## src/rtl/cla_addsub_pipe.sv

```systemverilog
// rtl/cla_addsub_pipe.sv - pipelined carry-lookahead adder/subtractor with ALU status flags
module cla_addsub_pipe #(
    parameter int WIDTH            = 16,
    parameter int GROUPS_PER_STAGE = 1
) (
    input  logic             clk,
    input  logic             reset,
    input  logic             in_valid,
    output logic             in_ready,
    input  logic [WIDTH-1:0] a,
    input  logic [WIDTH-1:0] b,
    input  logic [1:0]       op,
    input  logic             cin,
    output logic             out_valid,
    input  logic             out_ready,
    output logic [WIDTH-1:0] sum,
    output logic             cout,
    output logic             ovf,
    output logic             zero,
    output logic             neg
);
    localparam int SW = 4 * GROUPS_PER_STAGE;
    localparam int L  = WIDTH / SW;

    logic             adv;
    logic [WIDTH-1:0] b_x;
    logic             c0;
    logic             msbc_q;

    // returns {carry_out, sum[3:0]} of one 4-bit lookahead group
    function automatic logic [4:0] cla4(input logic [3:0] x, input logic [3:0] y, input logic ci);
        logic [3:0] g;
        logic [3:0] p;
        logic [4:0] c;
        g    = x & y;
        p    = x ^ y;
        c[0] = ci;
        c[1] = g[0] | (p[0] & c[0]);
        c[2] = g[1] | (p[1] & g[0]) | (p[1] & p[0] & c[0]);
        c[3] = g[2] | (p[2] & g[1]) | (p[2] & p[1] & g[0]) | (p[2] & p[1] & p[0] & c[0]);
        c[4] = g[3] | (p[3] & g[2]) | (p[3] & p[2] & g[1]) | (p[3] & p[2] & p[1] & g[0])
             | (p[3] & p[2] & p[1] & p[0] & c[0]);
        return {c[4], p ^ c[3:0]};
    endfunction

    assign adv      = ~out_valid | out_ready;
    assign in_ready = adv;
    assign b_x      = op[0] ? ~b : b;
    assign c0       = (op == 2'b00) ? 1'b0 : (op == 2'b01) ? 1'b1 : cin;

    for (genvar k = 0; k < L; k++) begin : g_stage
        localparam int LO = k * SW;
        localparam int RW = WIDTH - LO;

        logic [RW-1:0]    ra;
        logic [RW-1:0]    rb;
        logic             ci;
        logic             vi;
        logic [SW-1:0]    ps;
        logic             c_d;
        logic [LO+SW-1:0] s_d;
        logic [LO+SW-1:0] s_q;
        logic             v_q;
        logic             c_q;

        // ra/rb hold only the operand bits not yet consumed, shifted down to bit 0
        if (k == 0) begin : g_head
            assign ra  = a;
            assign rb  = b_x;
            assign ci  = c0;
            assign vi  = in_valid;
            assign s_d = ps;
        end else begin : g_body
            assign ra  = g_stage[k-1].g_fwd.a_q;
            assign rb  = g_stage[k-1].g_fwd.b_q;
            assign ci  = g_stage[k-1].c_q;
            assign vi  = g_stage[k-1].v_q;
            assign s_d = {ps, g_stage[k-1].s_q};
        end

        always_comb begin : eval
            logic       c;
            logic [4:0] r;
            c  = ci;
            r  = '0;
            ps = '0;
            for (int g = 0; g < GROUPS_PER_STAGE; g++) begin
                r             = cla4(ra[4*g +: 4], rb[4*g +: 4], c);
                ps[4*g +: 4]  = r[3:0];
                c             = r[4];
            end
            c_d = c;
        end

        always_ff @(posedge clk) begin
            if (reset) begin
                v_q <= 1'b0;
                c_q <= 1'b0;
                s_q <= '0;
            end else if (adv) begin
                v_q <= vi;
                c_q <= c_d;
                s_q <= s_d;
            end
        end

        if (k < L - 1) begin : g_fwd
            logic [RW-SW-1:0] a_q;
            logic [RW-SW-1:0] b_q;
            always_ff @(posedge clk) begin
                if (reset) begin
                    a_q <= '0;
                    b_q <= '0;
                end else if (adv) begin
                    a_q <= ra[RW-1:SW];
                    b_q <= rb[RW-1:SW];
                end
            end
        end else begin : g_tail
            // carry into the MSB recovered from its sum bit: s = a ^ b ^ c_in
            always_ff @(posedge clk) begin
                if (reset) begin
                    msbc_q <= 1'b0;
                end else if (adv) begin
                    msbc_q <= ps[SW-1] ^ ra[SW-1] ^ rb[SW-1];
                end
            end
        end
    end

    assign out_valid = g_stage[L-1].v_q;
    assign sum       = g_stage[L-1].s_q;
    assign cout      = g_stage[L-1].c_q;
    assign ovf       = msbc_q ^ cout;
    assign zero      = ~|sum;
    assign neg       = sum[WIDTH-1];

endmodule

```

## config.mk

```make
export PLATFORM = asap7
export DESIGN_NAME = cla_addsub_pipe
export DESIGN_NICKNAME = d
export VERILOG_FILES = /design/src/rtl/cla_addsub_pipe.sv
export SDC_FILE = /design/constraint.sdc
export NUM_CORES = 1
export LEC_CHECK = 0
export ABC_AREA = 1
export BUFFER_PORTS_ARGS = -buffer_cell BUFx2_ASAP7_75t_R
export CORE_ASPECT_RATIO = 0.6
export CORE_MARGIN = 2
export CORE_UTILIZATION = 58
export CORNER = BC
export CTS_CLUSTER_DIAMETER = 25
export CTS_CLUSTER_SIZE = 14
export DETAILED_ROUTE_END_ITERATION = 6
export GPL_TIMING_DRIVEN = 1
export PLACE_DENSITY = 0.82
export RECOVER_POWER = 50
export SLEW_MARGIN = 25
export SYNTH_ARGS = -nofsm -noshare
export SYNTH_HDL_FRONTEND = slang
export SYNTH_SLANG_ARGS = --single-unit
```

## constraint.sdc

```tcl
# times in ps, capacitances in fF
create_clock -name clk -period 193 [get_ports clk]
set_input_delay 28.95 -clock clk [delete_from_list [all_inputs] [get_ports clk]]
set_output_delay 28.95 -clock clk [all_outputs]
set_load 2 [all_outputs]
```

==> results of run 1 <==
-- power by group through the flow --
stage	Clock (mW)	Combinational [mW]	Sequential [mW]
floorplan	0	0.257	0.903
global placement	0	0.304	0.909
detailed placement	0	0.308	0.910
CTS	0.536	0.313	0.881
global route	0.557	0.328	0.884
finish	0.533	0.313	0.881
-- per-stage QoR --
| step | total power [mW] | instances |
|---|---|---|
| after global routing | 1.77 | 585 |
| after floorplan | 1.16 | 461 |
| final | 1.73 | 585 |
| after CTS | 1.73 | 581 |
| after global placement | 1.21 | 557 |
| after detailed placement | 1.22 | 557 |
-- placed cells by master, fill, tap and decap left out, types with 4 or more instances in the layout --
cell / Yosys / final
BUFx6f: 1 / 4
INVx1: 55 / 55
NAND2x1: 10 / 10
AND4x1: 5 / 5
DFFHQNx1: 97 / 97
XOR2x2: 17 / 17
XNOR2x2: 8 / 8
NOR2x1: 5 / 4
AOI21x1: 63 / 63
FAx1: 11 / 11
BUFx4: 0 / 9
OA21x2: 67 / 67
OA211x2: 7 / 7
BUFx2: 31 / 73
AO21x1: 63 / 63
BUFx3: 1 / 5
-- worst max-delay path, stage by stage (launching register included) --
cell and delay [ps]:
DFFHQNx1 46, NOR2x2 20, BUFx2 19, BUFx6f 20, OA21x2 32, OA21x2 16
-- sequential cells by signal (all words and copies together), names as in the netlist --
| signal | flops |
|---|---|
| cout | 1 |
| g_stage.c_q | 3 |
| g_stage.g_fwd.a_q | 24 |
| g_stage.g_fwd.b_q | 24 |
| g_stage.s_q | 24 |
| g_stage.v_q | 3 |
| msbc_q | 1 |
| out_valid | 1 |
| sum | 16 |
-- repair_timing --
| action | CTS | global route |
|---|---|---|
| hold endpoints to repair | 8 | 2 |
| resized for setup | 3 | 0 |
| pin swaps | 0 | 1 |
| setup endpoints to repair | 1 | 1 |
| hold buffers | 8 | 2 |
| setup buffers | 0 | 2 |
| gates cloned | 1 | 0 |
-- routing by layer --
layer	track usage (%)	up-vias
M5	1.73	0
M3	10.0	196
M6	0	0
M1	-	1627
M2	16.8	2140
M7	0	-
M4	3.03	23
-- path summary, 6_finish.rpt --
check | to | slack (ps) | depth (start not counted)
setup / recovery | g_stage[0].g_fwd.a_q[0]$_SDFFE_PP0P_ | -1 | 5
hold / removal | g_stage[0].g_fwd.a_q[4]$_SDFFE_PP0P_ | 4 | 3
setup reg to reg | g_stage[0].g_fwd.a_q[0]$_SDFFE_PP0P_ | -1 | 5
hold reg to reg | g_stage[1].g_fwd.b_q[2]$_SDFFE_PP0P_ | 34 | 1
-- layout make-up --
class	count	share of cell area [%]
clock inverter	2	0.202
timing repair inverter	1	0.121
multi-input combinational	271	42.3
sequential	97	39.2
tap	58	2.34
inverter	60	4.18
timing repair buffer	82	8.78
clock buffer	14	2.85
-- cell families after synthesis --
family | Yosys count | synth area share [%]
AOI/OAI and AO/OA | 208 | 33.6
DFF | 97 | 44.0
buffers and inverters | 93 | 8.49
xor gates and xnor gates | 27 | 6.78
and+or+nand+nor | 25 | 3.63
adders and majority gates | 11 | 3.49
==> results.md, run 1 <==
* Synth top area cells: DFFHQNx1, AOI21x1, OA21x2, AO21x1, XOR2x2
* Comb pwr share at a little under a fifth
* Area leader, netlist: DFFHQNx1
* WP data arrival at 235 ps
* Headroom to the max-slew limit at 64.6%
* Vias in the first global route at 3599
* Area occupied by multi-input gates at 30.6 sq um
* WL/cell at 1.86 um
* Post-synth cell types at 26
* WHS at 4.33 ps
* Leak at 44.2 nW
* Total gr overflow at 0
* Crit Path Class: reg2reg
* Area of the mapped netlist at 64.3 sq um
* Switching part of the total at 25.7%
* Fin nets at 572
* WL M2 at between 400 and 500 um
* Switching Power at 0.444 mW
* Worst-path maximum fanout at slightly above 70
* Hold/Removal Path Class: in2reg
* Worst Setup End Kind: flip-flop
* HP Start: a[8]
* Layout cell share with drive strength beyond 1 at 39.1%
* Clock share of power at 30.9%
* Cell Area, Placed at 69.2 sq um
* Primary FF master, synth: DFFHQNx1
* Filler cell count at 540
* Yosys reg bits at 97
* Largest net degree at the start of global routing at 72
* Post-route setup TNS at -1.70 ps
* Antenna Nets Post-Route at 0
* M3 wire len at 450 um
* Die area at 214 sq um
* YS warnings at 1
* Area grow syn2layout at 12.4%
* Highest routed layer: M5
* Clk buf depth at 2
* Iter 0 DRT Violations at 114
* Post-synthesis sequential area ratio at 44.0%
* Vias at 3986
* Pwr per Cell Area at 23900 mW/mm^2
* TritonRoute pass-1 iters at 3
* Die H at roughly 12 um
* Clock Latency Late Sink at roughly 48 ps
* Port Buffers at 60
* Seq pwr share at 51.0%
* DP HPWL at between 700 and 800 um
* Final period util at 101%
* Synth Net Count at ~510
* Final antenna diode count at 0
* Slew @ Worst Pin at about 110 ps
* Fin area at 72.2 sq um
* CTS tree: built
* Final Skew at 2.83 ps
* Die X-Extent at around 18 um
* Drt drc at 0
* Vias/cell at 6.81
* H-tree depth at 3
* Gr usage total at 6.39%
* Most common library cells after synthesis: DFFHQNx1, OA21x2, AO21x1, AOI21x1, INVx1
* Sequential cell area at 28.3 sq um
* Global placer's final weighted congestion at 0.528
* CP required at approximately 230 ps
* Max_cap viols at 0
* RSZ-0062 raised after global routing: false
* Final core utilization at 68.3%
* Final Hold Fails at 0
* Failing checks: setup timing
* Clk slew on worst S/H paths at around 21 ps
* Async S/R FF share, synth at 0%
* Reg-to-reg startpoint: out_valid$_SDFFE_PP0P_
* Routed wl M4 at 122 um
* Syn Area/Cell at between 0.1 and 0.15 sq um
* # rows at 29
* Num CTS Buffers at 9
* VDD IR max at 6410 uV
* First-pass GRT wire length at about 1800 um
* # setup viols final at 2
* Top-count cell post-synth: DFFHQNx1
* Status: finished, violations left
* F_max at around 5200 MHz
* Clock root buffer: BUFx4
* Tmin final at 194 ps
* Worst setup path start: out_valid$_SDFFE_PP0P_
* Final worst slack at -0.994 ps
* Int Pwr at between 1 and 1.5 mW
* Cells after Synth at 461
* Final Max Slew Viols at 0
* I/O pin count at 61
* Initial Utilization at between 60% and 70%
* Nature of the critical path startpoint: flip-flop
* Clk sinks at 97
* Post-place setup slack at ~13 ps
* Post-synth top area share at around 44%
* Drt total wl at 1090 um
* Core area at 106 sq um
No activity file was read; power rests on OpenSTA's default activity.
==> run 2: changes to the inputs <==
clock period = 200 ps   (was 193 ps; I/O delays follow)
==> run 2 against run 1 <==
  * The run now ends clean
  * Non-clock buffer count fell by 7
  * Sequential power fell by 3.4%
  * Global-route usage fell by 0.17 points
  * Core utilization fell by 0.41 points
  * Largest cell class unchanged
==> results.md, run 2 (synthesis gave the netlist of run 1 again) <==
* Status: completed
* DP HPWL at 758 um
* Vias in the first global route at 3688
* CTS tree: built
* Final Hold Fails at 0
* Global placer's final weighted congestion at 0.525
* Vias at between 3k and 4k
* H-tree depth at 3
* Pwr per Cell Area at 22200 mW/mm^2
* Clk buf depth at 2
* Filler cell count at 548
* Critical path's largest stage delay at 46 ps
* VDD IR max at 7540 uV
* Clk slew on worst S/H paths at around 19 ps
* Routed wl M4 at 113 um
* Area occupied by multi-input gates at between 30 and 40 sq um
* Critical Path, Cell by Cell: NOR2x2, INVx3, BUFx16f, BUFx6f
* Comb pwr share at 19.0%
* Clk sinks at 97
* Top Registers: g_stage.g_fwd.a_q: 24 flops, g_stage.g_fwd.b_q: 24 flops, g_stage.s_q: 24 flops
* Tmin final at 195 ps
* Die X-Extent at 17.6 um
* Die H at 12.2 um
* CP required at ~170 ps
* Worst Setup End Kind: output port
* RSZ-0062 raised after global routing: false
* Crit-path slowest cell: DFFHQNx1
* Int Pwr at about 1.2 mW
* TritonRoute pass-1 iters at 4
* Slew @ Worst Pin at 125 ps
* Final antenna diode count at 0
* Seq pwr share at a little over half
* Antenna Nets Post-Route at 0
* Vias/cell at just under 7
* Reg-to-reg startpoint: out_valid$_SDFFE_PP0P_
* Fin nets at 564
* Worst-path maximum fanout at 23
* Num CTS Buffers at 9
* GR Util M2 at 16.3%
* # setup viols final at 0
* Core area at 106 sq um
* Leak at 44.5 nW
* M3 wire len at 418 um
* Most frequent cells in the layout: DFFHQNx1, OA21x2, BUFx2
* Final Max Slew Viols at 0
* Die area at 214 sq um
* Worst setup path start: out_valid$_SDFFE_PP0P_
* Gr usage total at 6.22%
* Max_cap viols at 0
* F_max at 5140 MHz
* WL M2 at 499 um
* WL/cell at 1.83 um
* Most Used Layer, Global Route: M2
* Clock Latency Late Sink at 48 ps
* Switching part of the total at approximately a quarter
* Switching Power at roughly 0.42 mW
* Final Skew at 2.90 ps
* First-pass GRT wire length at 1780 um
* I/O pin count at 61
* Total gr overflow at 0
* WP data arrival at 165 ps
* M3 Use GR at 9.73%
* Crit Path Class: reg2out
* Sequential cell area at 28.3 sq um
* Final Power at 1.59 mW
* HP Start: b[6]
* Final period util at 97.3%
* Commonest non-fill, non-tap cell in the layout: DFFHQNx1
* Clock share of power at ~28%
* Initial Utilization at between 60% and 70%
* Area grow syn2layout at 11.7%
* # rows at 29
* Port Buffers at 60
* Drt drc at 0
* Layout cell share with drive strength beyond 1 at 38.0%
* Clock root buffer: BUFx4
* Largest net degree at the start of global routing at ~110
* Nature of the critical path startpoint: flip-flop
* Hold/Removal Path Class: in2reg
* GR Util M4 at just over 3%
* Drt total wl at 1060 um
* Iter 0 DRT Violations at between 100 and 150
* Headroom to the max-slew limit at 60.9%
* Post-route setup TNS at 0 ps
[run 2: cell types whose count changed in the layout (fill, tap and decap cells not counted)]
cell     delta
BUFx2       -8
BUFx16f     +1
BUFx6f      -1
BUFx8       +1
INVx4       -1
INVx6       -1
[run 2: path summary, 6_finish.rpt]
path | endpoint | slack, ps | cells past startpoint
setup / recovery | in_ready | 5 | 4
hold / removal | g_stage[0].g_fwd.b_q[2]$_SDFFE_PP0P_ | 3 | 3
setup reg to reg | g_stage[0].s_q[1]$_SDFFE_PP0P_ | 18 | 6
hold reg to reg | g_stage[1].g_fwd.b_q[6]$_SDFFE_PP0P_ | 33 | 1
[run 2: power by group through the flow]
stage          Sequential, mW  Combinational (mW)  Clock, mW
3_5_place_dp            0.878               0.299          0
2_1_floorplan           0.872               0.248          0
5_1_grt                 0.854               0.318      0.463
3_3_place_gp            0.877               0.295          0
4_1_cts                 0.851               0.303      0.443
6_report                0.851               0.303      0.441
[run 2: area by class of cell]
class,instances,area share [%]
flip-flops and latches,97,39.4
repair buffers,75,9.02
clock buffers,14,2.36
inverters,60,4.14
clock inverters,1,0.102
well taps,58,2.36
multi-input cells,271,42.6
[run 2: timing repair]
action,in CTS,in global routing
gates cloned,1,0
setup endpoints to repair,1,4
hold buffers,5,0
endpoints found under the hold margin,5,0
pin swaps,0,2
setup buffers,0,2
resized for setup,3,3
[run 2: stage by stage]
step | cells | cell area, sq um | worst slack (ps) | util [%] | hold WS (ps)
2_1_floorplan | 461 | 64.3 | 15.1 | - | 34.3
3_3_place_gp | 553 | 69.0 | 21.4 | 65.3 | 35.0
3_5_place_dp | 553 | 69.0 | 19.1 | 65.3 | 35.3
4_1_cts | 574 | 71.5 | 1.75 | 67.7 | 1.10
5_1_grt | 576 | 71.8 | 0.288 | 67.9 | 0.876
6_report | 576 | 71.8 | 5.38 | 67.9 | 2.67
[run 2: critical path, delay by kind of cell (launching register included)]
family        cells  cell delay, ps
buf+inv           3              46
flops             1              46
simple gates      1              17
[run 2: metal layers]
metal	part of all wire, %	vias to the layer above
M1	-	1607
M7	0	-
M3	40	199
M5	2.3	0
M6	0	0
M4	11	21
M2	47	2141
==> run 3: changes to the inputs <==
PLACE_DENSITY = 0.91   (was 0.82)
==> run 3 against run 2 <==
  * Via count about the same
  * Count of clock-buffer cells in the layout down 1
  * Cell count is the same
  * Clock power shrank 8.6%
  * Sequential power is essentially flat
  * Critical path depth shrank 1
  * Worst hold slack better by 0.75 ps
  * Worst setup slack better by 0.69 ps
  * First-iteration DRC count increased by 19%
  * Design area down 0.83%
  * Non-clock buffer count stayed put
  * Highest routed layer unchanged
==> results.md, run 3 (synthesis gave the netlist of run 1 again) <==
* Initial Utilization at around three fifths
* Global placer's final weighted congestion at between 0.5 and 0.6
* Post-route setup TNS at 0 ps
* Final worst slack at roughly 6.1 ps
* F_max at 5160 MHz
* R2r endpoint: g_stage[0].g_fwd.a_q[1]$_SDFFE_PP0P_
* Final antenna diode count at 0
* Max_cap viols at 0
* R2R depth at 5
* Leak at 43.1 nW
* Gr usage total at between 6 and 7%
* Iter 0 DRT Violations at 161
* WL/cell at between 1.5 and 2 um
* Hold Path Depth at 3
* First-pass GRT wire length at about 1800 um
* WP data arrival at 164 ps
* Die area at 214 sq um
* Clock Latency Late Sink at about 48 ps
* Final core utilization at 67.3%
* Core area at 106 sq um
* HP Start: b[10]
* H-tree depth at 3
* Port Buffers at 60
* Headroom to the max-slew limit at 71.3%
* Num CTS Buffers at 9
* Clk slew on worst S/H paths at ~20 ps
* Inst Count DP at 555
* Final Skew at approximately 3.5 ps
* Antenna Nets Post-Route at 0
* Hold/Removal Path Class: in2reg
* CTS tree: built
* VDD IR max at 5920 uV
* Non-Filler Instances at 576
* Post-place setup slack at 19.0 ps
* Final period util at between 90% and 100%
* Die H at 12.2 um
* Pwr per Cell Area at approximately 22000 mW/mm^2
* Worst Setup End Kind: output port
* Tmin final at between 150 and 200 ps
* Largest net degree at the start of global routing at 106
* Worst-path maximum fanout at 37
* Die X-Extent at 17.6 um
* Cell Area, Placed at about 70 sq um
* Vias in the first global route at 3643
* Clk buf depth at 2
* DP HPWL at ~780 um
* Slew @ Worst Pin at just over 90 ps
* Final Max Slew Viols at 0
* Crit Path Class: reg2out
* # rows at 29
* Vias at 3971
* Area grow syn2layout at 10.8%
* Status: completed
* Fin nets at about 560
* I/O pin count at 61
* Vias/cell at slightly below 7
* Commonest non-fill, non-tap cell in the layout: DFFHQNx1
* Drt total wl at 1060 um
* Layout cell share with drive strength beyond 1 at between 30% and 40%
* Hold Path End: g_stage[0].g_fwd.b_q[6]$_SDFFE_PP0P_
* Reg-to-reg startpoint: out_valid$_SDFFE_PP0P_
* Drt drc at 0
* RSZ-0062 raised after global routing: false
* Fin area at 71.2 sq um
* Clk sinks at 97
* CP required at 170 ps
* Total gr overflow at 0
* Top Registers: g_stage.g_fwd.a_q: 24 flops, g_stage.g_fwd.b_q: 24 flops, g_stage.s_q: 24 flops
* Clock root buffer: BUFx4
* Final Hold Fails at 0
* R2R setup slack at between 15 and 20 ps
* Nature of the critical path startpoint: flip-flop
* TritonRoute pass-1 iters at 2
* Most frequent cells in the layout: DFFHQNx1, BUFx2, OA21x2
* # setup viols final at 0
run 3: changes by cell type in the layout (fill, tap and decap cells not counted):
cell     previous run  this run
BUFx2              65        69
BUFx4f              2         1
BUFx12              2         1
BUFx6f              3         2
BUFx8               1         0
INVx5               0         1
BUFx16f             1         0
run 3: area by class of cell:
cell class / instances / area (sq um)
timing repair buffer: 75 / 6.05
multi-input combinational: 271 / 30.6
fill: 518 / 34.5
inverter: 60 / 3.00
clock buffer: 13 / 1.41
clock inverter: 2 / 0.146
tap: 58 / 1.69
sequential: 97 / 28.3
run 3: power breakdown:
| part | internal, mW | switching, mW | total [mW] |
|---|---|---|---|
| clock | 0.171 | 0.232 | 0.403 |
| sequential | 0.805 | 0.0456 | 0.851 |
| combinational | 0.161 | 0.139 | 0.300 |
| total | 1.14 | 0.416 | 1.55 |
run 3: through the flow:
stage | hold slack (ps) | total power, mW
after floorplan | 34.3 | 1.12
after global placement | 34.9 | 1.17
after detailed placement | 35.0 | 1.18
after CTS | 0.781 | 1.56
after global routing | 1.33 | 1.59
final | 3.42 | 1.55
run 3: repair_timing:
action,in CTS,in global routing
resized for setup,3,0
setup buffers,1,0
hold endpoints to repair,3,3
pin swaps,1,0
hold buffers,3,3
endpoints found under the setup margin,1,1
run 3: worst max-delay path by stage:
stage	start	endpoint	slack, ps
after floorplan	op[0]	g_stage[0].s_q[2]$_SDFFE_PP0P_	15
after global placement	op[0]	g_stage[0].s_q[2]$_SDFFE_PP0P_	22
after detailed placement	op[0]	g_stage[0].s_q[2]$_SDFFE_PP0P_	19
after CTS	out_valid$_SDFFE_PP0P_	in_ready	0.9
after global routing	out_valid$_SDFFE_PP0P_	in_ready	1
final	out_valid$_SDFFE_PP0P_	in_ready	6
run 3: worst max-delay path, cell delays in order, from the launching register on:
cell and delay (ps):
DFFHQNx1 47, NOR2x2 14, INVx5 19, BUFx2 24
run 3: layer usage:
| layer | vias up | GRT usage (%) | wire, um |
|---|---|---|---|
| M4 | 28 | 3.12 | 119 |
| M5 | 0 | 1.07 | 20 |
| M1 | 1609 | - | - |
| M3 | 202 | 9.95 | 430 |
| M6 | 0 | 0 | 0 |
| M2 | 2132 | 16.1 | 486 |
| M7 | - | 0 | 0 |
